File: src/rtl/ch4_noise_gen_pkg.sv
// Shared constants and register-field views for the channel-4 noise voice.
package apu_ch4_pkg;

    localparam logic [14:0] LFSR_SEED = 15'h7FFF;
    localparam logic [3:0]  VOL_MAX   = 4'hF;

    typedef struct packed {
        logic [3:0] shift;
        logic       width;
        logic [2:0] divisor;
    } ch4_nr43_t;

    typedef struct packed {
        logic [3:0] vol;
        logic       dir;
        logic [2:0] period;
    } ch4_nr42_t;

endpackage

File: src/rtl/ch4_noise_gen_if.sv
// Decoded register-block fields and trigger/expiry strobes for channel 4.
interface ch4_noise_gen_if;

    logic       ch4_restart;
    logic [7:0] ff21_d;
    logic [7:0] ff22_d;
    logic       ff23_d6;
    logic       fugo_q;

    modport master (
        output ch4_restart,
        output ff21_d,
        output ff22_d,
        output ff23_d6,
        output fugo_q
    );

    modport slave (
        input ch4_restart,
        input ff21_d,
        input ff22_d,
        input ff23_d6,
        input fugo_q
    );

endinterface

File: src/rtl/ch4_noise_gen_envelope.sv
// Channel-4 volume envelope: volume register, period counter, saturation.
module ch4_envelope
    import apu_ch4_pkg::*;
#(
    parameter int VOL_W = 4
) (
    input  logic             clk_i,
    input  logic             rst_i,
    input  logic             env_tick_i,
    ch4_noise_gen_if.slave   bus,
    output logic [VOL_W-1:0] vol_o
);

    ch4_nr42_t        nr42;
    logic [VOL_W-1:0] vol_q, vol_d;
    logic [2:0]       cnt_q, cnt_d;
    logic             at_max, at_min;

    assign nr42   = bus.ff21_d;
    assign at_max = (vol_q == VOL_W'(VOL_MAX));
    assign at_min = (vol_q == '0);
    assign vol_o  = vol_q;

    always_comb begin
        vol_d = vol_q;
        cnt_d = cnt_q;
        if (bus.ch4_restart) begin
            vol_d = VOL_W'(nr42.vol);
            cnt_d = nr42.period;
        end else if (env_tick_i && nr42.period != 3'd0) begin
            // A counter of 0 (post reset) expires on the first tick too
            if (cnt_q <= 3'd1) begin
                cnt_d = nr42.period;
                if (nr42.dir && !at_max) begin
                    vol_d = vol_q + 1'b1;
                end else if (!nr42.dir && !at_min) begin
                    vol_d = vol_q - 1'b1;
                end
            end else begin
                cnt_d = cnt_q - 3'd1;
            end
        end
    end

    always_ff @(posedge clk_i) begin
        if (rst_i) begin
            vol_q <= '0;
            cnt_q <= '0;
        end else begin
            vol_q <= vol_d;
            cnt_q <= cnt_d;
        end
    end

endmodule

File: src/rtl/ch4_noise_gen.sv
// Channel-4 noise voice: divider, 15/7-bit LFSR, envelope, active flag.
// CH4_DEBUG_PORTS_EN adds lfsr_q, vol_q and lfsr_clk_pulse outputs.
module ch4_noise_gen
    import apu_ch4_pkg::*;
#(
    parameter int LFSR_W      = 15,
    parameter int VOL_W       = 4,
    parameter int SHIFT_CNT_W = 14
) (
    input  logic             clk,
    input  logic             apu_reset,
    input  logic             tick_1m,
    input  logic             env_tick_64hz,
    input  logic             ch4_restart,
    input  logic [7:0]       ff21_d,
    input  logic [7:0]       ff22_d,
    input  logic             ff23_d6,
    input  logic             fugo_q,
    output logic [VOL_W-1:0] ch4_amp,
    output logic             ch4_active,
    output logic             ch4_dac_en
`ifdef CH4_DEBUG_PORTS_EN
    ,
    output logic [14:0]      lfsr_q,
    output logic [3:0]       vol_q,
    output logic             lfsr_clk_pulse
`endif
);

    ch4_noise_gen_if u_bus ();

    assign u_bus.ch4_restart = ch4_restart;
    assign u_bus.ff21_d      = ff21_d;
    assign u_bus.ff22_d      = ff22_d;
    assign u_bus.ff23_d6     = ff23_d6;
    assign u_bus.fugo_q      = fugo_q;

    ch4_nr43_t              nr43;
    logic [3:0]             div_q, div_d;
    logic [3:0]             div_rld;
    logic [SHIFT_CNT_W-1:0] pre_q, pre_d, pre_inc;
    logic [15:0]            pre_fall;
    logic [LFSR_W-1:0]      sr_q, sr_d, sr_next;
    logic                   fb;
    logic                   lfsr_step;
    logic                   act_q, act_d;
    logic                   fugo_prev_q;
    logic                   fugo_rise;
    logic [VOL_W-1:0]       amp_q, amp_d;
    logic [VOL_W-1:0]       env_vol;

    assign nr43       = u_bus.ff22_d;
    assign ch4_dac_en = |u_bus.ff21_d[7:3];
    assign ch4_active = act_q & ch4_dac_en;
    assign ch4_amp    = amp_q;
    assign fugo_rise  = u_bus.fugo_q & ~fugo_prev_q;

    // Base period is 2*r ticks, r = 0 counts as one tick
    assign div_rld  = (nr43.divisor == 3'd0) ? 4'd0
                    : {nr43.divisor, 1'b0} - 4'd1;
    assign pre_inc  = pre_q + 1'b1;
    assign pre_fall = 16'(pre_q & ~pre_inc);

    assign fb = sr_q[0] ^ sr_q[1];

    always_comb begin
        sr_next = {fb, sr_q[LFSR_W-1:1]};
        if (nr43.width) begin
            sr_next[6] = fb;
        end
    end

    always_comb begin
        div_d     = div_q;
        pre_d     = pre_q;
        sr_d      = sr_q;
        lfsr_step = 1'b0;
        if (u_bus.ch4_restart) begin
            div_d = div_rld;
            pre_d = '0;
            sr_d  = LFSR_W'(LFSR_SEED);
        end else if (tick_1m) begin
            if (div_q == 4'd0) begin
                div_d = div_rld;
                pre_d = pre_inc;
                // Shift values past the prescaler width never fall
                lfsr_step = pre_fall[nr43.shift];
                if (lfsr_step) begin
                    sr_d = sr_next;
                end
            end else begin
                div_d = div_q - 4'd1;
            end
        end
    end

    always_comb begin
        priority case (1'b1)
            u_bus.ch4_restart:           act_d = ch4_dac_en;
            !ch4_dac_en:                 act_d = 1'b0;
            fugo_rise && u_bus.ff23_d6:  act_d = 1'b0;
            default:                     act_d = act_q;
        endcase
    end

    always_comb begin
        amp_d = '0;
        if (ch4_active && !sr_q[0]) begin
            amp_d = env_vol;
        end
    end

    always_ff @(posedge clk) begin
        if (apu_reset) begin
            div_q       <= '0;
            pre_q       <= '0;
            sr_q        <= LFSR_W'(LFSR_SEED);
            act_q       <= 1'b0;
            fugo_prev_q <= 1'b0;
            amp_q       <= '0;
        end else begin
            div_q       <= div_d;
            pre_q       <= pre_d;
            sr_q        <= sr_d;
            act_q       <= act_d;
            fugo_prev_q <= u_bus.fugo_q;
            amp_q       <= amp_d;
        end
    end

    ch4_envelope #(
        .VOL_W(VOL_W)
    ) u_env (
        .clk_i      (clk),
        .rst_i      (apu_reset),
        .env_tick_i (env_tick_64hz),
        .bus        (u_bus.slave),
        .vol_o      (env_vol)
    );

`ifdef CH4_DEBUG_PORTS_EN
    assign lfsr_q         = 15'(sr_q);
    assign vol_q          = 4'(env_vol);
    assign lfsr_clk_pulse = lfsr_step;
`endif

endmodule
File: config.mk
export PLATFORM = asap7
export DESIGN_NAME = ch4_noise_gen
export DESIGN_NICKNAME = d
export VERILOG_FILES = /design/src/rtl/ch4_noise_gen_pkg.sv /design/src/rtl/ch4_noise_gen_if.sv /design/src/rtl/ch4_noise_gen_envelope.sv /design/src/rtl/ch4_noise_gen.sv
export SDC_FILE = /design/constraint.sdc
export NUM_CORES = 1
export LEC_CHECK = 0
export BUFFER_PORTS_ARGS = -buffer_cell BUFx2_ASAP7_75t_R
export CORE_AREA = 2 2 11.6 10.8
export CORNER = TC
export CTS_CLUSTER_DIAMETER = 25
export DETAILED_ROUTE_END_ITERATION = 16
export DIE_AREA = 0 0 13.6 12.8
export GPL_ROUTABILITY_DRIVEN = 0
export PLACE_DENSITY = 0.67
export RECOVER_POWER = 50
export REMOVE_ABC_BUFFERS = 1
export SYNTH_ARGS = -nofsm -noshare
export SYNTH_HDL_FRONTEND = slang
export SYNTH_SLANG_ARGS = --single-unit
export TNS_END_PERCENT = 10
File: constraint.sdc
# times in ps, capacitances in fF
create_clock -name clk -period 370 [get_ports clk]
set_input_delay 92.5 -clock clk [delete_from_list [all_inputs] [get_ports clk]]
set_output_delay 92.5 -clock clk [all_outputs]
set_load 2 [all_outputs]
File: asap7_excerpts/config.mk
# Excerpt of asap7/config.mk
# The design's config.mk overrides what is set with ?=.
export DONT_USE_CELLS          = *x1p*_ASAP7* *xp*_ASAP7*
export DONT_USE_CELLS          += SDF* ICG*
export PLACE_DENSITY ?= 0.60
export MIN_ROUTING_LAYER       ?= M2
export MIN_CLK_ROUTING_LAYER   ?= M4
export MAX_ROUTING_LAYER       ?= M7
File: asap7_excerpts/tech.lef
# Excerpt of asap7/lef/asap7_tech_1x_201209.lef
LAYER M1
  TYPE ROUTING ;
  DIRECTION VERTICAL ;
  PITCH 0.036 ;
  WIDTH 0.018 ;
END M1
LAYER M2
  TYPE ROUTING ;
  DIRECTION HORIZONTAL ;
  WIDTH 0.018 ;
  PITCH 0.045 0.036 ;
END M2
LAYER M3
  TYPE ROUTING ;
  DIRECTION VERTICAL ;
  PITCH 0.036 ;
  WIDTH 0.018 ;
END M3
LAYER M4
  TYPE ROUTING ;
  DIRECTION HORIZONTAL ;
  PITCH 0.048 ;
  WIDTH 0.024 ;
END M4
LAYER M5
  TYPE ROUTING ;
  DIRECTION VERTICAL ;
  PITCH 0.048 ;
  WIDTH 0.024 ;
END M5
LAYER M6
  TYPE ROUTING ;
  DIRECTION HORIZONTAL ;
  PITCH 0.064 ;
  WIDTH 0.032 ;
END M6
LAYER M7
  TYPE ROUTING ;
  DIRECTION VERTICAL ;
  PITCH 0.064 ;
  WIDTH 0.032 ;
  TYPE ROUTING ;
  DIRECTION VERTICAL ;
END M7
# Excerpt of asap7/lef/asap7sc7p5t_28_R_1x_220121a.lef
SITE asap7sc7p5t
  CLASS CORE ;
  SIZE 0.054 BY 0.270 ;
END asap7sc7p5t
File: asap7_excerpts/setRC.tcl
# Excerpt of asap7/setRC.tcl
# kohm/um and fF/um, for estimates until the routed wires are extracted.
set_layer_rc -layer M2 -resistance 4.62311E-02 -capacitance 1.84542E-01
set_layer_rc -layer M3 -resistance 3.63251E-02 -capacitance 1.53955E-01
set_layer_rc -layer M4 -resistance 2.03083E-02 -capacitance 1.89434E-01
set_layer_rc -layer M5 -resistance 1.93005E-02 -capacitance 1.71593E-01
set_layer_rc -layer M6 -resistance 1.18619E-02 -capacitance 1.76146E-01
set_layer_rc -layer M7 -resistance 1.25311E-02 -capacitance 1.47030E-01
set_wire_rc -signal -resistance 3.23151E-02 -capacitance 1.73323E-01
set_wire_rc -clock -resistance 5.13971E-02 -capacitance 1.44549E-01
File: asap7_excerpts/cells.lib
/* Parts of the Liberty data used for synthesis and timing (excerpt, values as in the source). It
   holds, for a selection of cell families, the type with the most total area after synthesis. Some
   cells of the worst setup path after layout are included. Delay tables are given for some arcs of
   that path, cut to the rows and columns near its slews and loads. Where several tables fit an
   arc's edges, the slowest sets its delay; tables that set no delay on this path are left out. All
   files have the units and conditions of the first. Other cells, attributes and tables are omitted.
   */
/* asap7/lib/NLDM/asap7sc7p5t_AO_RVT_TT_nldm_211120.lib.gz */
library (asap7sc7p5t_AO_RVT_TT_nldm_211120) {
  delay_model : table_lookup;
  capacitive_load_unit (1,ff);
  leakage_power_unit : "1pW";
  time_unit : "1ps";
  voltage_unit : "1V";
  nom_temperature : 25;
  nom_voltage : 0.7;
  operating_conditions (PVT_0P7V_25C) {
    process : 1;
    temperature : 25;
    voltage : 0.7;
  }
  lu_table_template (delay_template_7x7_x1) {
    variable_1 : input_net_transition;
    variable_2 : total_output_net_capacitance;
  }
  cell (AO221x1_ASAP7_75t_R) {
    area : 0.1458;
    pin (Y) {
      direction : output;
      function : "(A1 * A2) + (B1 * B2) + (C)";
      timing () {
        related_pin : "B2";
        timing_sense : positive_unate;
        timing_type : combinational;
        when : "(A1 * !A2 * B1 * !C)";
        cell_fall (delay_template_7x7_x1) {
          index_1 ("5, 10, 20, 40");
          index_2 ("2.88, 5.76, 11.52, 23.04");
          values ( \
            "37.031, 47.3504, 66.5063, 103.988", \
            "38.2752, 48.5892, 67.7418, 105.237", \
            "41.1322, 51.4441, 70.6053, 108.109", \
            "47.0071, 57.3157, 76.4783, 113.978" \
          );
        }
      }
    }
    pin (A1) {
      direction : input;
      capacitance : 0.47191;
    }
    pin (A2) {
      direction : input;
      capacitance : 0.437606;
    }
    pin (B1) {
      direction : input;
      capacitance : 0.517836;
    }
    pin (B2) {
      direction : input;
      capacitance : 0.484954;
    }
    pin (C) {
      direction : input;
      capacitance : 0.481658;
    }
  }
}
/* asap7/lib/NLDM/asap7sc7p5t_OA_RVT_TT_nldm_211120.lib.gz */
library (asap7sc7p5t_OA_RVT_TT_nldm_211120) {
  lu_table_template (delay_template_7x7_x1) {
    variable_1 : input_net_transition;
    variable_2 : total_output_net_capacitance;
  }
  cell (OA211x2_ASAP7_75t_R) {
    area : 0.11664;
    leakage_power () {
      value : 158.446;
    }
    pin (Y) {
      direction : output;
      function : "(A1 * B * C) + (A2 * B * C)";
      timing () {
        related_pin : "B";
        timing_sense : positive_unate;
        timing_type : combinational;
        when : "(A1 * A2 * C)";
        cell_fall (delay_template_7x7_x1) {
          index_1 ("10, 20");
          index_2 ("1.44, 2.88, 5.76");
          values ( \
            "36.8354, 40.8781, 47.2683", \
            "40.1358, 44.159, 50.5925" \
          );
        }
      }
    }
    pin (A1) {
      direction : input;
      capacitance : 0.488092;
    }
    pin (A2) {
      direction : input;
      capacitance : 0.516908;
    }
    pin (B) {
      direction : input;
      capacitance : 0.393812;
    }
    pin (C) {
      direction : input;
      capacitance : 0.404454;
    }
  }
}
/* asap7/lib/NLDM/asap7sc7p5t_SEQ_RVT_TT_nldm_220123.lib */
library (asap7sc7p5t_SEQ_RVT_TT_nldm_220123) {
  lu_table_template (delay_template_7x7) {
    variable_1 : input_net_transition;
    variable_2 : total_output_net_capacitance;
  }
  cell (DFFHQNx1_ASAP7_75t_R) {
    area : 0.2916;
    leakage_power () {
      value : 229.737;
    }
    pin (QN) {
      direction : output;
      function : "IQN";
      timing () {
        related_pin : "CLK";
        timing_sense : non_unate;
        timing_type : rising_edge;
        cell_fall (delay_template_7x7) {
          index_1 ("40, 80, 160");
          index_2 ("1.44, 2.88");
          values ( \
            "61.2689, 69.5821", \
            "69.0054, 77.3232", \
            "79.4393, 87.7537" \
          );
        }
      }
    }
    pin (CLK) {
      direction : input;
      capacitance : 0.474736;
    }
    pin (D) {
      direction : input;
      capacitance : 0.558822;
    }
    ff (IQN,IQNN) {
      clocked_on : "CLK";
      next_state : "!D";
    }
  }
}
/* asap7/lib/NLDM/asap7sc7p5t_SIMPLE_RVT_TT_nldm_211120.lib.gz */
library (asap7sc7p5t_SIMPLE_RVT_TT_nldm_211120) {
  lu_table_template (delay_template_7x7_x1) {
    variable_1 : input_net_transition;
    variable_2 : total_output_net_capacitance;
  }
  cell (AND3x1_ASAP7_75t_R) {
    area : 0.08748;
    leakage_power () {
      value : 100.76;
    }
    pin (Y) {
      direction : output;
      function : "(A * B * C)";
      timing () {
        related_pin : "C";
        timing_sense : positive_unate;
        timing_type : combinational;
        cell_fall (delay_template_7x7_x1) {
          index_1 ("20, 40, 80");
          index_2 ("1.44, 2.88, 5.76");
          values ( \
            "23.1757, 28.1149, 37.596", \
            "28.7748, 33.8401, 43.3522", \
            "36.483, 41.5734, 51.1135" \
          );
        }
      }
    }
    pin (A) {
      direction : input;
      capacitance : 0.589755;
    }
    pin (B) {
      direction : input;
      capacitance : 0.553015;
    }
    pin (C) {
      direction : input;
      capacitance : 0.55229;
    }
  }
  cell (NOR2x1_ASAP7_75t_R) {
    area : 0.08748;
    leakage_power () {
      value : 82.0628;
    }
    pin (Y) {
      direction : output;
      function : "(!A * !B)";
    }
    pin (A) {
      direction : input;
      capacitance : 1.00136;
    }
    pin (B) {
      direction : input;
      capacitance : 1.01718;
    }
  }
  cell (NOR2x2_ASAP7_75t_R) {
    area : 0.1458;
    pin (Y) {
      direction : output;
      function : "(!A * !B)";
      timing () {
        related_pin : "A";
        timing_sense : negative_unate;
        timing_type : combinational;
        cell_rise (delay_template_7x7_x1) {
          index_1 ("5, 10, 20, 40");
          index_2 ("1.44, 2.88");
          values ( \
            "9.42473, 12.3153", \
            "10.9319, 13.8412", \
            "13.3093, 16.5588", \
            "16.4824, 20.3832" \
          );
        }
      }
    }
    pin (A) {
      direction : input;
      capacitance : 1.93079;
    }
    pin (B) {
      direction : input;
      capacitance : 2.05083;
    }
  }
  cell (OR3x1_ASAP7_75t_R) {
    area : 0.08748;
    leakage_power () {
      value : 98.7865;
    }
    pin (Y) {
      direction : output;
      function : "(A) + (B) + (C)";
    }
    pin (A) {
      direction : input;
      capacitance : 0.591509;
    }
    pin (B) {
      direction : input;
      capacitance : 0.553062;
    }
    pin (C) {
      direction : input;
      capacitance : 0.553348;
    }
  }
  cell (OR4x1_ASAP7_75t_R) {
    area : 0.10206;
    pin (Y) {
      direction : output;
      function : "(A) + (B) + (C) + (D)";
      timing () {
        related_pin : "C";
        timing_sense : positive_unate;
        timing_type : combinational;
        cell_fall (delay_template_7x7_x1) {
          index_1 ("40, 80, 160");
          index_2 ("0.72, 1.44");
          values ( \
            "42.902, 46.9748", \
            "48.9047, 53.1594", \
            "57.799, 62.252" \
          );
        }
      }
    }
    pin (A) {
      direction : input;
      capacitance : 0.596175;
    }
    pin (B) {
      direction : input;
      capacitance : 0.551855;
    }
    pin (C) {
      direction : input;
      capacitance : 0.547777;
    }
    pin (D) {
      direction : input;
      capacitance : 0.567232;
    }
  }
}
Yosys cells after proc, flatten, opt, wreduce, memory -nomap -nowiden
Index checks and enable logic that the tools add are counted.
- add/sub/neg operators: 6
- order comparisons: 2
- equality and inequality tests: 2
- mux-type cells: 18
- bitwise operators: 7
- reduce and logical (&&, ||, !) cells: 23
- operators by type and width (kind ; count):
    two-way mux 4 bit ; 9
    AND 14 x 16 -> 16 bit ; 1
    inverter 14 -> 16 bit ; 1
    adder 14 x 1 -> 14 bit (second input constant) ; 1
    subtractor 4 x 1 -> 4 bit (second input constant) ; 3
    two-way mux 3 bit ; 3
    logical NOT 4 bit ; 2
    AND reduction 3 bit ; 2
    nonzero test 2 bit ; 3
    nonzero test 3 bit ; 2
    logical AND 1 bit ; 5
    less-than comparator 4 x 5 -> 1 bit (second input constant) ; 1
    two-way mux 1 bit ; 5
    OR reduction 5 bit ; 1
    adder 4 x 1 -> 4 bit (second input constant) ; 1
    binary-select mux 1 bit (select 4 bit) ; 1
    == test 4 bit (second input constant) ; 1
    logical NOT 1 bit ; 4
    OR reduction 2 bit ; 2
    <= comparator 3 x 1 -> 1 bit (second input constant) ; 1
    logical NOT 3 bit ; 1
    != test 3 x 2 -> 1 bit (second input constant) ; 1
    subtractor 3 x 1 -> 3 bit (second input constant) ; 1
    AND 1 bit ; 2
    3 further kinds ; 4
- bits in registers: 46
- output and inout port bits: 6

Logic depth before layout (Yosys ltp)
- depth after elaboration: 8
- mapped depth: 8
- depth with buffers taken out: 6

Cells and area by module
A second synthesis with hierarchy kept.
- cell total of the unflattened synthesis: 290
- area total of the unflattened synthesis: 37.237 um^2
- by module, submodules not included (module ; times used ; cells an instance ; area each (um^2) ; seq. area each (um^2)):
    ch4_noise_gen ; 1 ; 218 ; 28.723 ; 11.372
    ch4_envelope ; 1 ; 72 ; 8.515 ; 2.041

Least setup slack after synthesis
OpenSTA, ideal clock, no wires.
- path kind: reg-to-reg
- from: register pre_q[3]
- to: register sr_q[14]
- arrival: 314.4 ps
- required time: 352.5 ps
- slack: 38.1 ps
- cell stages (with the launch flop): 9
- period minus slack after synthesis: 331.9 ps
- cells stage by stage: DFFHQNx1 OR5x1 BUFx3 OR4x1 OA211x2 AO221x1 BUFx2 AND3x1 NOR2x2
- cells in the longest elaborated chain, start to end: 6
- ends and longest elaborated chain (item ; RTL line ; RTL):
    from (decl) ; ch4_noise_gen.sv:41 ; logic [SHIFT_CNT_W-1:0] pre_q, pre_d, pre_inc;
    from (signal assigned) ; ch4_noise_gen.sv:123 ; pre_q <= pre_d;
    adder 14 x 1 -> 14 bit ; ch4_noise_gen.sv:61 ; assign pre_inc = pre_q + 1'b1;
    inverter 14 -> 16 bit ; ch4_noise_gen.sv:62 ; assign pre_fall = 16'(pre_q & ~pre_inc);
    AND 14 x 16 -> 16 bit (*) ; ch4_noise_gen.sv:62 ;
    binary-select mux 1 bit (select 4 bit) (*) ; ch4_noise_gen.sv:87 ; lfsr_step = pre_fall[nr43.shift];
    two-way mux 1 bit (implied by the code) (*) ; ch4_noise_gen.sv:87 ;
    AND reduction 3 bit (no line) (*) ; -- ;
    to (signal assigned) ; ch4_noise_gen.sv:117 ; sr_q <= LFSR_W'(LFSR_SEED);
    to (signal assigned) ; ch4_noise_gen.sv:124 ; sr_q <= sr_d;
    to (decl) ; ch4_noise_gen.sv:43 ; logic [LFSR_W-1:0] sr_q, sr_d, sr_next;
Mark *: on every way between the ends. The rest lies on a longest branch, timed or not. The select of a mux whose other input is x is not followed.
A chain may end at the register's enable or synchronous reset.

Final worst setup path
- from: register pre_q[2]
- to: register sr_q[10]
The elaborated chain is that of the path after synthesis.

The excerpt's cells in the synthesized netlist
- instances and area (library cell ; count ; area of all instances (um^2)):
    DFFHQNx1 ; 46 ; 13.414
    AND3x1 ; 30 ; 2.624
    OR3x1 ; 24 ; 2.100
    NOR2x1 ; 18 ; 1.575
    NOR2x2 ; 10 ; 1.458
    OA211x2 ; 12 ; 1.400
    OR4x1 ; 7 ; 0.714
    AO221x1 ; 2 ; 0.292
    other types (20) ; 140 ; 14.026
    all cells ; 289 ; 37.602

Slew, load and delay along the final worst setup path
Loads are pin plus wire capacitance. Wire resistance can move a delay away from a plain table lookup.
- path kind: reg-to-reg
- launch clock arrival: 53.3 ps
- arcs (library cell ; pins ; edge in and out ; input wire delay (ps) ; slew at the input (ps) ; load capacitance (fF) ; arc delay (ps) ; output arrival (ps)):
    DFFHQNx1 ; CLK -> QN ; rise -> fall ; 0.0 ; 40.0 ; 2.78 ; 68.9 ; 122.2
    OR5x1 ; C -> Y ; fall -> fall ; 0.1 ; 34.6 ; 5.57 ; 71.5 ; 193.9
    OR4x1 ; C -> Y ; fall -> fall ; 0.7 ; 51.3 ; 0.44 ; 43.0 ; 237.6
    OA211x2 ; B -> Y ; fall -> fall ; 0.0 ; 12.2 ; 1.74 ; 38.3 ; 275.9
    AO221x1 ; B2 -> Y ; fall -> fall ; 0.2 ; 16.6 ; 9.70 ; 62.2 ; 338.4
    AND3x1 ; C -> Y ; fall -> fall ; 2.5 ; 76.8 ; 2.16 ; 38.3 ; 379.2
    NOR2x2 ; A -> Y ; fall -> rise ; 0.2 ; 19.5 ; 0.63 ; 11.4 ; 390.8
- arrival: 390.9 ps
- required time: 413.5 ps
- slack: 22.6 ps

==> key figures <==
CTS
  • Post-CTS Hold Fix Bufs: 0
  • Number of post-CTS setup repair buffers: 0
  • CTS tree: built
  • Clock transition at path regs: 42 ps
  • H-tree depth: 2
  • Root Buffer: BUFx2
  • Resize count post-CTS: 0
  • CTS Sinks: 46
  • Clock latency on the worst-skew pair: 55 ps
  • CTS Buf Count: 5
  • Clock buffer depth: 2

Layout
  • Post-Layout Cell Count: 384
  • Antenna cells: 0
  • Most common cell after layout, fill and taps aside: DFFHQNx1
  • Final net count: 342
  • Most frequent cells in the layout: DFFHQNx1 (46), BUFx2 (35), AND3x1 (30)
  • Final instance area: 42.0 µm²
  • Area grow syn2layout: 11.7%
  • Share of cells above drive strength 1: 0.381

Placed design
  • DP Wirelength: 452 µm
  • # placed instances: 376
  • Area post-placement: 41.3 µm²
  • Port-buffer cells: 28

Setup path
  • CP arrival: 391 ps
  • FF-to-FF Start: pre_q[2]$_SDFFE_PP0P_
  • Crit path cell chain: OR5x1, OR4x1, OA211x2, AO221x1, AND3x1, NOR2x2
  • CP Max Fanout: 14
  • Crit path max-delay family: simple AND/OR/NAND/NOR gates
  • R2r worst-path depth: 6
  • Max stage delay on crit path: 71 ps
  • Reg2Reg Setup Slack: 23 ps
  • Crit Reg-Reg Endpoint: sr_q[10]$_SDFFE_PP1P_
  • Crit end category: register
  • Worst EP required: 414 ps
  • Crit path launch type: register
  • CP max stage cell: OR5x1
  • Setup CP Type: reg -> reg
  • Buffers and inverters on the worst path: 0

Worst hold path
  • Hold Crit Depth: 2
  • Hold Crit Class: in -> reg
  • WHS Endpoint: fugo_prev_q$_SDFF_PP0_
  • Hold Startpoint: fugo_q

Timing
  • Clock skew: 5.85 ps
  • Final hold slack: 51.7 ps
  • RSZ-0062 raised after global routing: false
  • Fmax: 2880 MHz
  • Period minus WS final: 347 ps
  • Worst slew margin: 0.698
  • Final period util: 0.939
  • Fin. Hold Viols: 0
  • Pin slew with the least headroom to its limit: 96.7 ps
  • Setup Viol. Count Final: 0
  • Slew Limit Fails: 0
  • Setup TNS: 0 ps

Yosys
  • Synth warn: 1
  • Syn_area_per_cell: 0.130 µm²
  • Synthesized area: 37.6 µm²
  • Synth Register Bits: 46
  • Synth top area share: 0.357
  • Synth Instances: 289
  • Synth unique cells: 28
  • Synth top area cells: DFFHQNx1 (36%), AND3x1 (7.0%), OR3x1 (5.6%)
  • Synth area leader: DFFHQNx1
  • Sequential element share of the synthesized area: 0.357

Power and ir drop
  • P_sw: 0.0806 mW
  • Pwr dens: 6990 nW/µm²
  • Sw frac: 0.275
  • Comb pwr share: 0.202
  • Maximum VDD drop: 1.96 mV
  • Int Power: 0.213 mW
  • P_leak: 36.8 nW
  • Sequential share of power: 0.530
  • Clock power frac: 0.268

Routing
  • Wire per inst: 1.57 µm
  • M4 WL post-DR: 44 µm
  • WL M2: 273 µm
  • M3 wire len: 260 µm
  • 1st-pass router iterations: 3
  • Avg Vias per Cell: 6.48
  • Post-Route WL: 602 µm
  • Routed Antenna Nets: 0
  • Starting DRC count in detailed routing: 82
  • Via count: 2489
  • Remaining DRCs: 0

Floorplanning
  • Core box area: 82.1 µm²
  • Die width: 13.6 µm
  • Die height: 12.8 µm
  • Starting Density: 0.458
  • # rows: 32
  • Total Die Area: 174 µm²
  • Boundary Pins: 29

Global routing
  • Total grt overflow: 0
  • Vias in the first global route: 2331
  • Largest net degree at the start of global routing: 44
  • Global-route wire length before repair: 1040 µm
  • GRT Total Usage: 0.0440

Job
  • Max Cap Viol: 0

Status
  • Outcome: complete, no violations
[synth_stat cells (all sizes together)]
cell type,instances
DFFHQN,46
OR4,7
XNOR2,1
INV,23
AOI211,1
OA211,12
AND4,3
OR5,5
AOI21,7
OA22,1
AND2,18
OA33,1
AO21,12
OA21,8
NOR2,28
OR2,6
OAI21,9
OR3,24
AOI221,1
AO221,2
XOR2,8
AND3,40
BUF,16
NAND2,10
[layer usage]
metal | GRT usage | share of wire | up-vias
M7 | 0 | 0 | -
M6 | 0 | 0 | 0
M5 | 0.0149 | 0.040 | 0
M4 | 0.0138 | 0.073 | 18
M3 | 0.0771 | 0.43 | 98
M2 | 0.109 | 0.45 | 1310
M1 | - | - | 1063
[worst max-delay path by stage]
stage                                from                     to  slack, ps  cells after the start
detailed placement              ff22_d[4]  sr_q[14]$_SDFFE_PP1P_         23                      7
global placement                ff22_d[4]  sr_q[12]$_SDFFE_PP1P_         24                      7
floorplan           pre_q[3]$_SDFFE_PP0P_   sr_q[6]$_SDFFE_PP1P_        -11                      6
finish              pre_q[2]$_SDFFE_PP0P_  sr_q[10]$_SDFFE_PP1P_         23                      6
global route        pre_q[2]$_SDFFE_PP0P_  sr_q[11]$_SDFFE_PP1P_         13                      6
CTS                 pre_q[2]$_SDFFE_PP0P_  sr_q[11]$_SDFFE_PP1P_         23                      6
[final cells by class]
cell class | instances | area (µm²)
Sequential cell | 46 | 13.4
Timing Repair Buffer | 39 | 3.05
Tap cell | 64 | 1.87
Fill cell | 412 | 40.1
Inverter | 23 | 1.01
Clock buffer | 8 | 0.758
Multi-Input combinational cell | 204 | 21.9
[power by group through the flow]
stage | registers, mW | logic (mW) | clock network [mW]
after floorplan | 0.165 | 0.0395 | 0
after global placement | 0.162 | 0.0592 | 0
after detailed placement | 0.162 | 0.0594 | 0
after CTS | 0.156 | 0.0596 | 0.0801
after global routing | 0.156 | 0.0627 | 0.0849
final | 0.155 | 0.0593 | 0.0787
[flip-flops by register name, summed over array words and instances, names as in the netlist]
signal and count:
u_env.cnt_q 3, ch4_amp 4, sr_q 15, act_q 1, fugo_prev_q 1, u_env.vol_o 4
pre_q 14, div_q 4
[logic make-up (layout without fill, tap and decap cells)]
kind of cell,count (synthesis),after routing,synth area share
compound gates,54,54,0.162
simple gates,141,141,0.382
xor+xnor,9,9,0.0384
buf+inv,39,70,0.0605
flops,46,46,0.357
[metrics by stage]
step           setup WS, ps  power [mW]   util
6_report               22.6       0.293  0.512
5_1_grt                12.9       0.303  0.512
4_1_cts                23.4       0.295  0.512
3_5_place_dp           23.2       0.222  0.502
3_3_place_gp           23.6       0.221  0.502
2_1_floorplan         -11.1       0.205      -
(Power assumes the default switching activity.)
